===== src/rtl/input_conditioner.sv =====
// input_conditioner
// -----------------
// Front-end for the LED shifter stage. Every raw switch and push-button goes
// through a two-flop synchroniser. It then goes through a debounce counter,
// which accepts a new level only after that level has persisted for DEB_LIMIT
// consecutive cycles. Buttons also produce a registered single-cycle pulse on
// each accepted 0->1 transition.
//
// Build option:
//   INCOND_FALL_EDGE_EN - when defined, adds o_btn_fall. This is a registered
//                         single-cycle pulse on each accepted 1->0 transition
//                         of a button.
//
// Ports:
//   clock       - system clock, all logic on the rising edge
//   ck_rst      - synchronous active-high reset, clears every register
//   i_btn       - raw asynchronous push-buttons   [NB_BTN]
//   i_sw        - raw asynchronous switches       [NB_SW]
//   o_btn       - debounced button levels         [NB_BTN]
//   o_btn_rise  - one-cycle pulse on accepted 0->1 per button [NB_BTN]
//   o_sw        - debounced switch levels         [NB_SW]
//   o_btn_fall  - one-cycle pulse on accepted 1->0 per button [NB_BTN]
//                 (present only with INCOND_FALL_EDGE_EN)

module input_conditioner #(
  parameter int NB_BTN    = 4,
  parameter int NB_SW     = 4,
  parameter int NB_DEB    = 20,
  parameter int DEB_LIMIT = 1000000
) (
  input  logic              clock,
  input  logic              ck_rst,
  input  logic [NB_BTN-1:0] i_btn,
  input  logic [NB_SW-1:0]  i_sw,
  output logic [NB_BTN-1:0] o_btn,
  output logic [NB_BTN-1:0] o_btn_rise,
  output logic [NB_SW-1:0]  o_sw
`ifdef INCOND_FALL_EDGE_EN
  ,
  output logic [NB_BTN-1:0] o_btn_fall
`endif
);

  localparam int NB_CH = NB_BTN + NB_SW;

  // Terminal count. The counter stops here, so it can never wrap.
  localparam logic [NB_DEB-1:0] LIMIT_M1 = NB_DEB'(DEB_LIMIT - 1);

  // Buttons occupy the low channel indices and switches the high ones. This
  // lets one generate loop handle both kinds of channel.
  logic [NB_CH-1:0] raw;
  logic [NB_CH-1:0] lvl;

  assign raw = {i_sw, i_btn};

  for (genvar i = 0; i < NB_CH; i++) begin : g_ch
    logic              s1;
    logic              s2;
    logic              stb;
    logic [NB_DEB-1:0] cnt;
    logic              accept;

    // The synchronised value has differed from the stable level for
    // DEB_LIMIT consecutive cycles. It is taken on this edge.
    assign accept = (s2 != stb) && (cnt == LIMIT_M1);

    // Synchroniser and debounce counter. Any cycle where s2 agrees with the
    // stable level restarts qualification from zero. Because of this, a
    // glitch shorter than DEB_LIMIT cycles never reaches the output.
    always_ff @(posedge clock) begin
      if (ck_rst) begin
        s1  <= 1'b0;
        s2  <= 1'b0;
        stb <= 1'b0;
        cnt <= '0;
      end else begin
        s1 <= raw[i];
        s2 <= s1;
        if (s2 == stb) begin
          cnt <= '0;
        end else if (accept) begin
          stb <= s2;
          cnt <= '0;
        end else begin
          cnt <= cnt + NB_DEB'(1);
        end
      end
    end

    assign lvl[i] = stb;

    if (i < NB_BTN) begin : g_btn
      logic rise_q;

      // The pulse is registered on the same edge that updates stb. It is
      // therefore high in exactly the first cycle where the new level is
      // visible on o_btn.
      always_ff @(posedge clock) begin
        if (ck_rst) begin
          rise_q <= 1'b0;
        end else begin
          rise_q <= accept & s2;
        end
      end

      assign o_btn_rise[i] = rise_q;

`ifdef INCOND_FALL_EDGE_EN
      logic fall_q;

      // Release counterpart of rise_q, with identical timing.
      always_ff @(posedge clock) begin
        if (ck_rst) begin
          fall_q <= 1'b0;
        end else begin
          fall_q <= accept & ~s2;
        end
      end

      assign o_btn_fall[i] = fall_q;
`endif
    end
  end

  assign o_btn = lvl[NB_BTN-1:0];
  assign o_sw  = lvl[NB_CH-1:NB_BTN];

endmodule


===== config.mk =====
export PLATFORM = asap7
export DESIGN_NAME = input_conditioner
export DESIGN_NICKNAME = d
export VERILOG_FILES = /design/src/rtl/input_conditioner.sv
export SDC_FILE = /design/constraint.sdc
export NUM_CORES = 1
export LEC_CHECK = 0
export BUFFER_PORTS_ARGS = -buffer_cell BUFx4_ASAP7_75t_R
export CORE_ASPECT_RATIO = 0.75
export CORE_MARGIN = 1.5
export CORE_UTILIZATION = 52
export CORNER = WC
export DETAILED_ROUTE_END_ITERATION = 10
export PLACE_DENSITY = 0.82
export SLEW_MARGIN = 10
export SYNTH_ARGS = -nofsm -noshare
export SYNTH_HDL_FRONTEND = slang
export SYNTH_SLANG_ARGS = --single-unit

===== constraint.sdc =====
# times in ps, capacitances in fF
create_clock -name clock -period 770 [get_ports clock]
set_input_delay 0 -clock clock [delete_from_list [all_inputs] [get_ports clock]]
set_output_delay 0 -clock clock [all_outputs]
set_load 5 [all_outputs]

==> reports/qor.txt, run 1 <==
DRT Wirelength - 1.64 mm
Netlist cell types - 30
Fmax - 1.88 GHz
Buffers on Ports - 21
DRC Markers - 0
H-tree levels - 4
#FFs+latches synth - 188
Synth top area cells - DFFHQNx1 (47%), AND3x1 (8.8%), NAND2x1 (7.3%), OR3x1 (5.1%), XOR2x2 (4.4%)
Tmin final - 532 ps
Seq/Total Area, Yosys - 47.2%
RSZ-0062 raised after global routing - false
Root Driver - BUFx4
Core area - 219 sq um
CP arrival - 651 ps
# Post-CTS Setup Buffers - 0
Worst vdd ir - 1.55 mV
Leakage - 1.64 uW
Fin. Hold Viols - 0
Routed length on M2 - 756 microns
Syn avg cell area - 0.138 sq um
Synth warnings - 1
DR vias - 6997
Min-Delay Path Class - in -> reg
Detail Route M4 WL - 95 microns
Period utilization - 69.1%
Die area - 323 sq um
CP Max Fanout - 14
HPWL Detailed - 1.10 mm
Cts-stage hold buffer count - 36
Num CTS Buffers - 17
Vias per std cell - 7.12
Synthesized instance count - 839
Share of layout cells above drive strength 1 - 27.0%
Gpl congestion - 0.533
Wire per inst - 1.67 microns
Crit Path Class - reg -> reg
Drt first pass iters - 4
Max incr delay on CP - 112 ps
Initial Utilization - 53.1%
Final slew viol count - 0
Leading area contributor after synthesis - DFFHQNx1
Antenna viol nets, final - 0
Total congestion overflow - 0
Die height - 15.9 microns
CTS resizes - 0
Worst skew pair latency - 126 ps
Maximum clock path buffer count - 2
M3 WL - 763 microns
Vias in the first global route - 6422
CP endpoint kind - register
Setup total negative slack - 0 ps
Largest net degree at the start of global routing - 21
DR top layer - M5
Worst setup SP type - register
Status - completed
Num rows - 47
Dpl ws - 248 ps
Clk slew on worst S/H paths - 28 ps
First-pass GRT wire length - 2.81 mm
MaxCap Viol Count - 0
Nets - 886
Setup violators final - 0
Layout Utilization - 58.5%
Antenna Diode Count - 0
Num Clock Sinks - 188
CP max-delay cell - OR5x1
Mapped Area - 116 sq um
Syn nets - 849
Worst-path cell chain - OR5x1 > OR2x2 > NOR2x1 > AOI211x1 > BUFx2 > AND2x2
Top-area cell type share of the netlist area - 47.2%
Pwr Density - 3590 nW/um^2
Fin worst setup slack - 238 ps
Top Ports - 22
Initial DRC count - 148
Actual slew at the worst max-slew pin - 206 ps
Setup Skew - 9.32 ps
Slew margin rel. - 35.5%
WP data required - 888 ps
Area delta synth->final - 10.1%
Width of the die - 20.3 microns
GR Util All Layers - 6.44%
CTS tree - done
[worst max-delay path, delay by kind of cell (launching register included)]
family | cells | cell delay, ps
compound gates | 1 | 101
buf+inv | 1 | 78
flops | 1 | 104
simple gates | 4 | 239
[worst paths after layout]
| path | start | endpoint | slack, ps | cells past startpoint |
|---|---|---|---|---|
| setup / recovery | g_ch[2].cnt[0] | g_ch[2].cnt[17] | 238 | 6 |
| hold / removal | i_btn[0] | g_ch[0].s1 | 19 | 6 |
| setup reg to reg | g_ch[2].cnt[0] | g_ch[2].cnt[17] | 238 | 6 |
| hold reg to reg | g_ch[4].s1 | g_ch[4].s2 | 69 | 1 |
[cells by family after synthesis]
family	count (synthesis)	synth area share, %
AO/OA/AOI/OAI	47	4.89
XOR/XNOR	45	6.23
buffers and inverters	85	4.35
flip-flops	188	47.2
AND/OR/NAND/NOR	474	37.3
[state kept, by name, indices dropped and copies added (netlist names)]
signal             count
g_ch.g_btn.rise_q      4
g_ch.s2                8
g_ch.stb               8
g_ch.s1                8
g_ch.cnt             160
[layout by cell type (no fill, tap or decap), types with 2 or more instances in the layout]
cell	count
AND2x2	51
AND3x1	117
AND3x2	4
AND4x1	15
AND5x1	5
AOI211x1	4
AOI21x1	2
BUFx10	16
BUFx2	41
BUFx24	5
BUFx4	22
CKINVDCx6p67	2
DFFHQNx1	188
INVx1	43
INVx3	2
INVx6	3
NAND2x1	97
NAND3x1	2
NOR2x1	19
NOR3x1	2
OA211x2	7
OAI21x1	32
OR2x2	38
OR3x1	68
OR4x1	34
OR5x1	19
XNOR2x2	12
XOR2x2	32
[where the power goes]
| group | switching, uW | internal [uW] | leakage [uW] | total, uW |
|---|---|---|---|---|
| combinational | 3.92 | 4.58 | 1.03 | 9.52 |
| clock | 88.5 | 131 | 0.137 | 219 |
| sequential | 0.977 | 229 | 0.475 | 230 |
| total | 93.4 | 364 | 1.64 | 459 |
[layout make-up]
type                    count  area [sq um]
inverters                  43          1.88
repair buffers             60          4.99
fillers                  1035          90.7
multi-input cells         566          56.2
well taps                  94          2.74
clock inverters             8          1.52
flip-flops and latches    188          54.8
clock buffers              24          5.70
[cell usage after synthesis]
library cell,instances
XNOR2x1,1
OA21x2,1
OR2x2,38
NOR2x1,19
AND2x2,51
XNOR2x2,12
OR4x2,1
OR2x4,1
AO21x1,1
OR5x1,19
OA211x2,7
XOR2x2,32
AND3x2,4
BUFx6f,1
NAND3x1,2
AOI211x1,4
INVx1,43
BUFx2,39
NOR3x1,2
OR3x1,68
AND3x1,117
BUFx3,2
NAND2x1,97
OAI21x1,32
DFFHQNx1,188
AND5x1,5
AOI21x1,2
OR4x1,34
AND4x1,15
OR5x2,1
[per-layer routing]
layer	up-vias	global-route usage, %
M1	2941	-
M2	3802	15.9
M3	221	12.1
M4	33	2.02
M5	0	1.42
M6	0	0
M7	-	0
[metrics by stage]
step           instance area, sq um  power [uW]  hold WS (ps)  std cells
2_1_floorplan                   116         244          9.63        839
3_3_place_gp                    118         245          47.8        915
3_5_place_dp                    118         245          48.0        915
4_1_cts                         128         461          14.4        983
5_1_grt                         128         468          13.3        983
6_report                        128         459          19.5        983
(Power assumes the default switching activity.)
==> run 2: changes to the inputs <==
--- a/config.mk
+++ b/config.mk
@@ -5,13 +5,14 @@
 export SDC_FILE = /design/constraint.sdc
 export NUM_CORES = 1
 export LEC_CHECK = 0
+export ABC_AREA = 1
 export BUFFER_PORTS_ARGS = -buffer_cell BUFx4_ASAP7_75t_R
 export CORE_ASPECT_RATIO = 0.75
 export CORE_MARGIN = 1.5
 export CORE_UTILIZATION = 52
 export CORNER = WC
 export DETAILED_ROUTE_END_ITERATION = 10
-export PLACE_DENSITY = 0.82
+export PLACE_DENSITY = 0.81
 export SLEW_MARGIN = 10
 export SYNTH_ARGS = -nofsm -noshare
 export SYNTH_HDL_FRONTEND = slang
==> constraint.sdc (replaced) <==
# times in ps, capacitances in fF
create_clock -name clock -period 530 [get_ports clock]
set_input_delay 0 -clock clock [delete_from_list [all_inputs] [get_ports clock]]
set_output_delay 0 -clock clock [all_outputs]
set_load 5 [all_outputs]
==> run 2 against run 1 <==
- core utilization shrank 1.9 points
- combinational power grew 75%
- synthesized cell count grew 39%
- clock skew grew 0.090 ps
- count of clock-buffer cells in the layout shrank 6
- setup slack lost 150 ps
- first-iteration DRC count grew 22%
- worst hold slack lost 12 ps
- total power grew 29%
- non-clock buffer count grew 7
- design area grew 26%
==> reports/qor.txt, run 2 <==
Syn avg cell area - 0.128 sq um (-7.4%)
GR Util All Layers - 6.56% (+0.12 points)
Root Driver - BUFx4
Syn nets - 1180 (+39%)
WP buf/inv - 1 (unchanged)
WP data required - 632 ps (-256 ps)
M4 usage - 1.71% (-0.31 points)
# Post-CTS Setup Buffers - 0 (unchanged)
Width of the die - 22.6 microns (+12%)
Max incr delay on CP - 99 ps (-14 ps)
Fillers - 1413 (+37%)
Layer with the highest usage - M2
Initial DRC count - 181 (+22%)
Initial Utilization - 52.6% (-0.50 points)
Number of flip-flops under the largest register name - 160 (unchanged)
Most used cell, CP - NOR2x1
Worst-path cell chain - NOR2x1 > NAND3x2 > NOR2x1 > AOI21x1 > BUFx2 > AND3x1
Leading area contributor after synthesis - DFFHQNx1
Setup violators final - 0 (unchanged)
Num rows - 54 (+15%)
Most frequent cells in the layout - DFFHQNx1 (188), NOR2x1 (187), INVx1 (150)
Nets - 1240 (+40%)
Core area - 285 sq um (+30%)
Die area - 400 sq um (+24%)
Tmin final - 438 ps (-94.5 ps)
Setup Skew - 9.41 ps (+0.0895 ps)
HPWL Detailed - 1.57 mm (+42%)
Vias in the first global route - 8381 (+31%)
Main synth FF type - DFFHQNx1
Worst skew pair latency - 127 ps (about the same)
DRC Markers - 0 (unchanged)
Actual slew at the worst max-slew pin - 220 ps (+13.6 ps)
Synthesized instance count - 1170 (+39%)
Biggest register - g_ch.cnt
Maximum clock path buffer count - 2 (unchanged)
Crit path max-delay family - simple AND/OR/NAND/NOR gates
GR Util M2 - 16.4% (+0.56 points)
Vias per std cell - 6.44 (-9.5%)
DR vias - 8686 (+24%)
M3 global-route usage - 12.6% (+0.50 points)
Synth top area cells - DFFHQNx1 (37%), NOR2x1 (11%), NAND2x1 (8.7%), NAND3x1 (5.7%), AND2x2 (5.0%)
H-tree levels - 4 (unchanged)
XOR/XNOR Fraction of Synth Area - 6.10% (-0.13 points)
Area share of fa/ha/maj cells after synthesis - 0% (unchanged)
Netlist cell types - 26 (-13%)
Area delta synth->final - 7.53%
Largest net degree at the start of global routing - 20 (-4.8%)
Simple-gate share of the synthesized area - 43.5% (+6.2 points)
Layout Utilization - 56.6% (-1.9 points)
Num CTS Buffers - 17 (unchanged)
Pwr Density - 3670 nW/um^2 (+2.2%)
First-pass GRT wire length - 3.61 mm (+28%)
Min-Delay Path Class - in -> reg
Fin. Hold Viols - 0 (unchanged)
Leakage - 1.88 uW (+15%)
DRT Wirelength - 2.06 mm (+26%)
Synth warnings - 1 (unchanged)
Period utilization - 82.6% (+13 points)
Final slew viol count - 0 (unchanged)
Compound-Gate Fraction of Synth Area - 7.57% (+2.7 points)
Commonest non-fill, non-tap cell in the layout - DFFHQNx1
RSZ-0062 raised after global routing - false
Drt first pass iters - 4 (unchanged)
Gpl congestion - 0.538 (+0.83%)
Worst vdd ir - 2.31 mV (+49%)
Mapped Area - 150 sq um (+29%)
Buffers on Ports - 21 (unchanged)
CP endpoint kind - register
CP max-delay cell - DFFHQNx1
Async SR Flop Fraction - 0% (unchanged)
Total congestion overflow - 0 (unchanged)
Largest family of logic cells by synthesized area - simple AND/OR/NAND/NOR gates
Fmax - 2.28 GHz (+22%)
CTS tree - done
Top Ports - 22 (unchanged)
#FFs+latches synth - 188 (unchanged)
CP arrival - 540 ps (-111 ps)
Crit Path Class - reg -> reg
Antenna viol nets, final - 0 (unchanged)
Count leader, synth - DFFHQNx1
Antenna Diode Count - 0 (unchanged)
Setup total negative slack - 0 ps (unchanged)
Die height - 17.7 microns (+11%)
Top-area cell type share of the netlist area - 36.6% (-11 points)
Synth cell count leaders - DFFHQNx1 (188), NOR2x1 (187), INVx1 (150)
CP Max Fanout - 12 (-2)
Wire per inst - 1.53 microns (-8.5%)
MaxCap Viol Count - 0 (unchanged)
Worst setup SP type - register
Num Clock Sinks - 188 (unchanged)
Status - completed
Slew margin rel. - 31.3% (-4.2 points)
Share of layout cells above drive strength 1 - 23.9% (-3.1 points)
Seq/Total Area, Yosys - 36.6% (-11 points)
Clk slew on worst S/H paths - 28 ps (about the same)
==> run 2: cell types whose count changed after synthesis, moves of 32 or more <==
cell,delta
OR4x1,-32
AOI21x1,+46
INVx1,+107
AND3x1,-43
OR3x1,-61
NOR2x1,+168
NAND3x1,+51
NAND2x1,+52
AND2x2,+34
==> run 2: logic make-up after synthesis <==
group,after synthesis
AND/OR/NAND/NOR,637
flip-flops,188
XOR/XNOR,57
buffers and inverters,184
AO/OA/AOI/OAI,104
==> run 2: worst paths after layout <==
| kind | start | endpoint | slack [ps] | cells past startpoint |
|---|---|---|---|---|
| setup / recovery | g_ch[0].cnt[3] | g_ch[0].cnt[4] | 92 | 6 |
| hold / removal | ck_rst | g_ch[0].cnt[15] | 8 | 6 |
| setup reg to reg | g_ch[0].cnt[3] | g_ch[0].cnt[4] | 92 | 6 |
| hold reg to reg | g_ch[2].s1 | g_ch[2].s2 | 72 | 1 |
==> run 2: per-layer routing <==
metal / part of all wire [%] / wire [microns]
M3: 48 / 987
M2: 45 / 934
M4: 5.3 / 109
M7: 0 / 0
M6: 0 / 0
M5: 1.6 / 33
==> run 2: power breakdown <==
group	internal [uW]	switching (uW)
Clock	116	125
Sequential	332	1.33
Combinational	7.29	8.08
==> run 2: cell type report <==
class | count | area, sq um | area share [%]
Clock buffer | 18 | 3.44 | 2.13
Clock inverter | 12 | 1.53 | 0.950
Inverter | 158 | 7.03 | 4.36
Multi-Input combinational cell | 798 | 85.7 | 53.2
Sequential cell | 188 | 54.8 | 34.0
Tap cell | 108 | 3.15 | 1.95
Timing Repair Buffer | 67 | 5.51 | 3.42
==> run 2: per-stage QoR <==
step	worst slack [ps]	std cells	total power, uW	instance area, sq um	hold WS [ps]
global placement	105	1285	359	154	49.2
floorplan	147	1170	357	150	10.9
detailed placement	95.4	1285	359	154	49.3
finish	92.1	1349	591	161	7.51
CTS	91.3	1349	595	161	1.32
global route	73.8	1349	606	161	3.49
==> run 2: repair_timing <==
item / CTS / global route
hold buffers: 34 / 0
resized for setup: 0 / 0
endpoints found under the hold margin: 27 / 0
==> run 2: worst min-delay path, stage by stage <==
cell	delay, ps
BUFx2	20
BUFx4	32
BUFx2	25
OR2x2	26
AOI21x1	22
AND3x1	30
==> run 3: changes to the inputs <==
--- a/config.mk
+++ b/config.mk
@@ -12,7 +12,7 @@
 export CORE_UTILIZATION = 52
 export CORNER = WC
 export DETAILED_ROUTE_END_ITERATION = 10
-export PLACE_DENSITY = 0.81
+export PLACE_DENSITY = 0.84
 export SLEW_MARGIN = 10
 export SYNTH_ARGS = -nofsm -noshare
 export SYNTH_HDL_FRONTEND = slang
==> constraint.sdc (replaced) <==
# times in ps, capacitances in fF
create_clock -name clock -period 400 [get_ports clock]
set_input_delay 0 -clock clock [delete_from_list [all_inputs] [get_ports clock]]
set_output_delay 0 -clock clock [all_outputs]
set_load 5 [all_outputs]
==> run 3 against run 2 <==
- non-clock buffer count rose by 48
- routed wire length rose by 1.0%
- global-route usage rose by 0.13 points
- first-iteration DRC count fell by 24%
- design area rose by 2.8%
- largest power group unchanged
- via count rose by 1.3%
- sequential power rose by 32%
- register-to-register slack got worse by 76 ps
==> reports/qor.txt, run 3 (synthesis results as in run 2) <==
Status - completed
Nets - 1288 (+3.9%)
Die height - 17.7 microns (unchanged)
Reg power frac - 54.7% (-1.8 points)
Int Pwr - 627 uW (+38%)
Final slew viol count - 0 (unchanged)
Root Driver - BUFx4
Detail Route M4 WL - 106 microns (-2.8%)
Crit Path Class - reg -> reg
Buffers on Ports - 21 (unchanged)
Top Ports - 22 (unchanged)
Sw Share - 22.2% (-0.56 points)
Vias in the first global route - 8595 (+2.6%)
Hold WS - 10.9 ps (+3.40 ps)
Post-DP Area - 157 sq um (+2.2%)
Actual slew at the worst max-slew pin - 134 ps (-85.7 ps)
Wire per inst - 1.49 microns (-2.5%)
GR Util All Layers - 6.69% (+0.13 points)
Leakage - 1.99 uW (+5.8%)
Setup violators final - 0 (unchanged)
Antenna viol nets, final - 0 (unchanged)
Drt first pass iters - 4 (unchanged)
DRC Markers - 0 (unchanged)
CTS tree - done
HPWL Detailed - 1.58 mm (+0.91%)
Switching power - 179 uW (+33%)
Num CTS Buffers - 17 (unchanged)
Number of flip-flops under the largest register name - 160 (unchanged)
Fin. Hold Viols - 0 (unchanged)
Post-route cell area - 166 sq um (+2.8%)
Maximum clock path buffer count - 2 (unchanged)
H-tree levels - 4 (unchanged)
Commonest non-fill, non-tap cell in the layout - DFFHQNx1
Period utilization - 95.9% (+13 points)
Clock power share - 42.4% (+1.7 points)
Worst skew pair latency - 130 ps (+3 ps)
Fillers - 1312 (-7.1%)
Initial DRC count - 138 (-24%)
Pwr Density - 4880 nW/um^2 (+33%)
MaxCap Viol Count - 0 (unchanged)
Routed length on M2 - 966 microns (+3.4%)
Tmin final - 384 ps (-54.3 ps)
CP Max Fanout - 13 (+1)
Power share of the combinational group - 2.9% (about the same)
Worst vdd ir - 2.35 mV (+1.8%)
Total congestion overflow - 0 (unchanged)
DR top layer - M5
Gpl congestion - 0.549 (+2.2%)
Die area - 400 sq um (unchanged)
Total power - 808 uW (+37%)
CP endpoint kind - register
Slew margin rel. - 58.1% (+27 points)
Largest net degree at the start of global routing - 20 (unchanged)
DRT Wirelength - 2.09 mm (+1.0%)
Most frequent cells in the layout - DFFHQNx1 (188), NOR2x1 (184), INVx1 (149)
Vias per std cell - 6.29 (-2.2%)
Num rows - 54 (unchanged)
RSZ-0062 raised after global routing - true
Width of the die - 22.6 microns (unchanged)
Worst setup SP type - register
R2R Path Start - g_ch[5].cnt[6]
Area delta synth->final - 10.6%
Share of layout cells above drive strength 1 - 27.2% (+3.4 points)
Initial Utilization - 52.6% (unchanged)
Antenna Diode Count - 0 (unchanged)
First-pass GRT wire length - 3.68 mm (+1.7%)
Setup Skew - 9.95 ps (+0.538 ps)
Biggest register - g_ch.cnt
Hold wc startpoint - ck_rst
CP arrival - 488 ps (-52 ps)
Core area - 285 sq um (unchanged)
Fmax - 2.61 GHz (+14%)
Min-Delay Path Class - in -> reg
Num Clock Sinks - 188 (unchanged)
Clk slew on worst S/H paths - 28 ps (about the same)
M3 WL - 979 microns (-0.81%)
CP Launch Point - g_ch[5].cnt[6]
WP data required - 504 ps (-127 ps)
DR vias - 8799 (+1.3%)
-- run 3: layout make-up --
type                            instances  area (sq um)  area share (%)
Sequential cell                       188          54.8            33.1
Tap cell                              108          3.15            1.90
Multi-Input combinational cell        798          86.1            51.9
Clock buffer                           22          4.13            2.49
Inverter                              158          7.04            4.25
Timing Repair Buffer                  115          9.40            5.67
Clock inverter                          9          1.14           0.686
-- run 3: stage by stage --
stage	setup TNS [ps]	worst slack, ps	util [%]	cells
after floorplan	0	17.4	-	1170
after global placement	0	7.47	55.1	1327
after detailed placement	0	1.25	55.1	1327
after CTS	0	0.638	57.9	1392
after global routing	-0.658	-0.446	58.2	1398
final	0	16.4	58.2	1398
-- run 3: timing repair --
item                                    4_1_cts  5_1_grt
endpoints found under the setup margin        6       33
endpoints found under the hold margin        43        0
resized for setup                             1        8
hold buffers                                 34        0
pin swaps                                     0        3
setup buffers                                 0        6
-- run 3: final timing paths --
| check | end | slack [ps] | cells after the start |
|---|---|---|---|
| min | g_ch[0].stb | 11 | 5 |
| max | g_ch[5].cnt[2] | 16 | 7 |
| max reg2reg | g_ch[5].cnt[2] | 16 | 7 |
| min reg2reg | g_ch[0].s2 | 64 | 1 |
-- run 3: metal layers --
metal	vias to the layer above	global-route usage (%)
M7	-	0
M6	0	0
M1	3851	-
M5	0	1.52
M2	4676	16.7
M3	229	12.6
M4	43	1.83
-- run 3: critical path, stage by stage (launching register included) --
cell and delay [ps]:
DFFHQNx1 94, INVx1 36, NOR2x1 25, NAND2x1 25, NOR3x1 38, AOI21x1 50, BUFx6f 48, AND3x1 39
-- run 3: power by group through the flow --
stage                     clock network [uW]  logic [uW]  registers, uW
after floorplan                            0        14.4            458
after global routing                     362        24.3            442
after global placement                     0        18.4            458
after detailed placement                   0        18.5            458
final                                    343        23.1            442
after CTS                                348        22.8            442
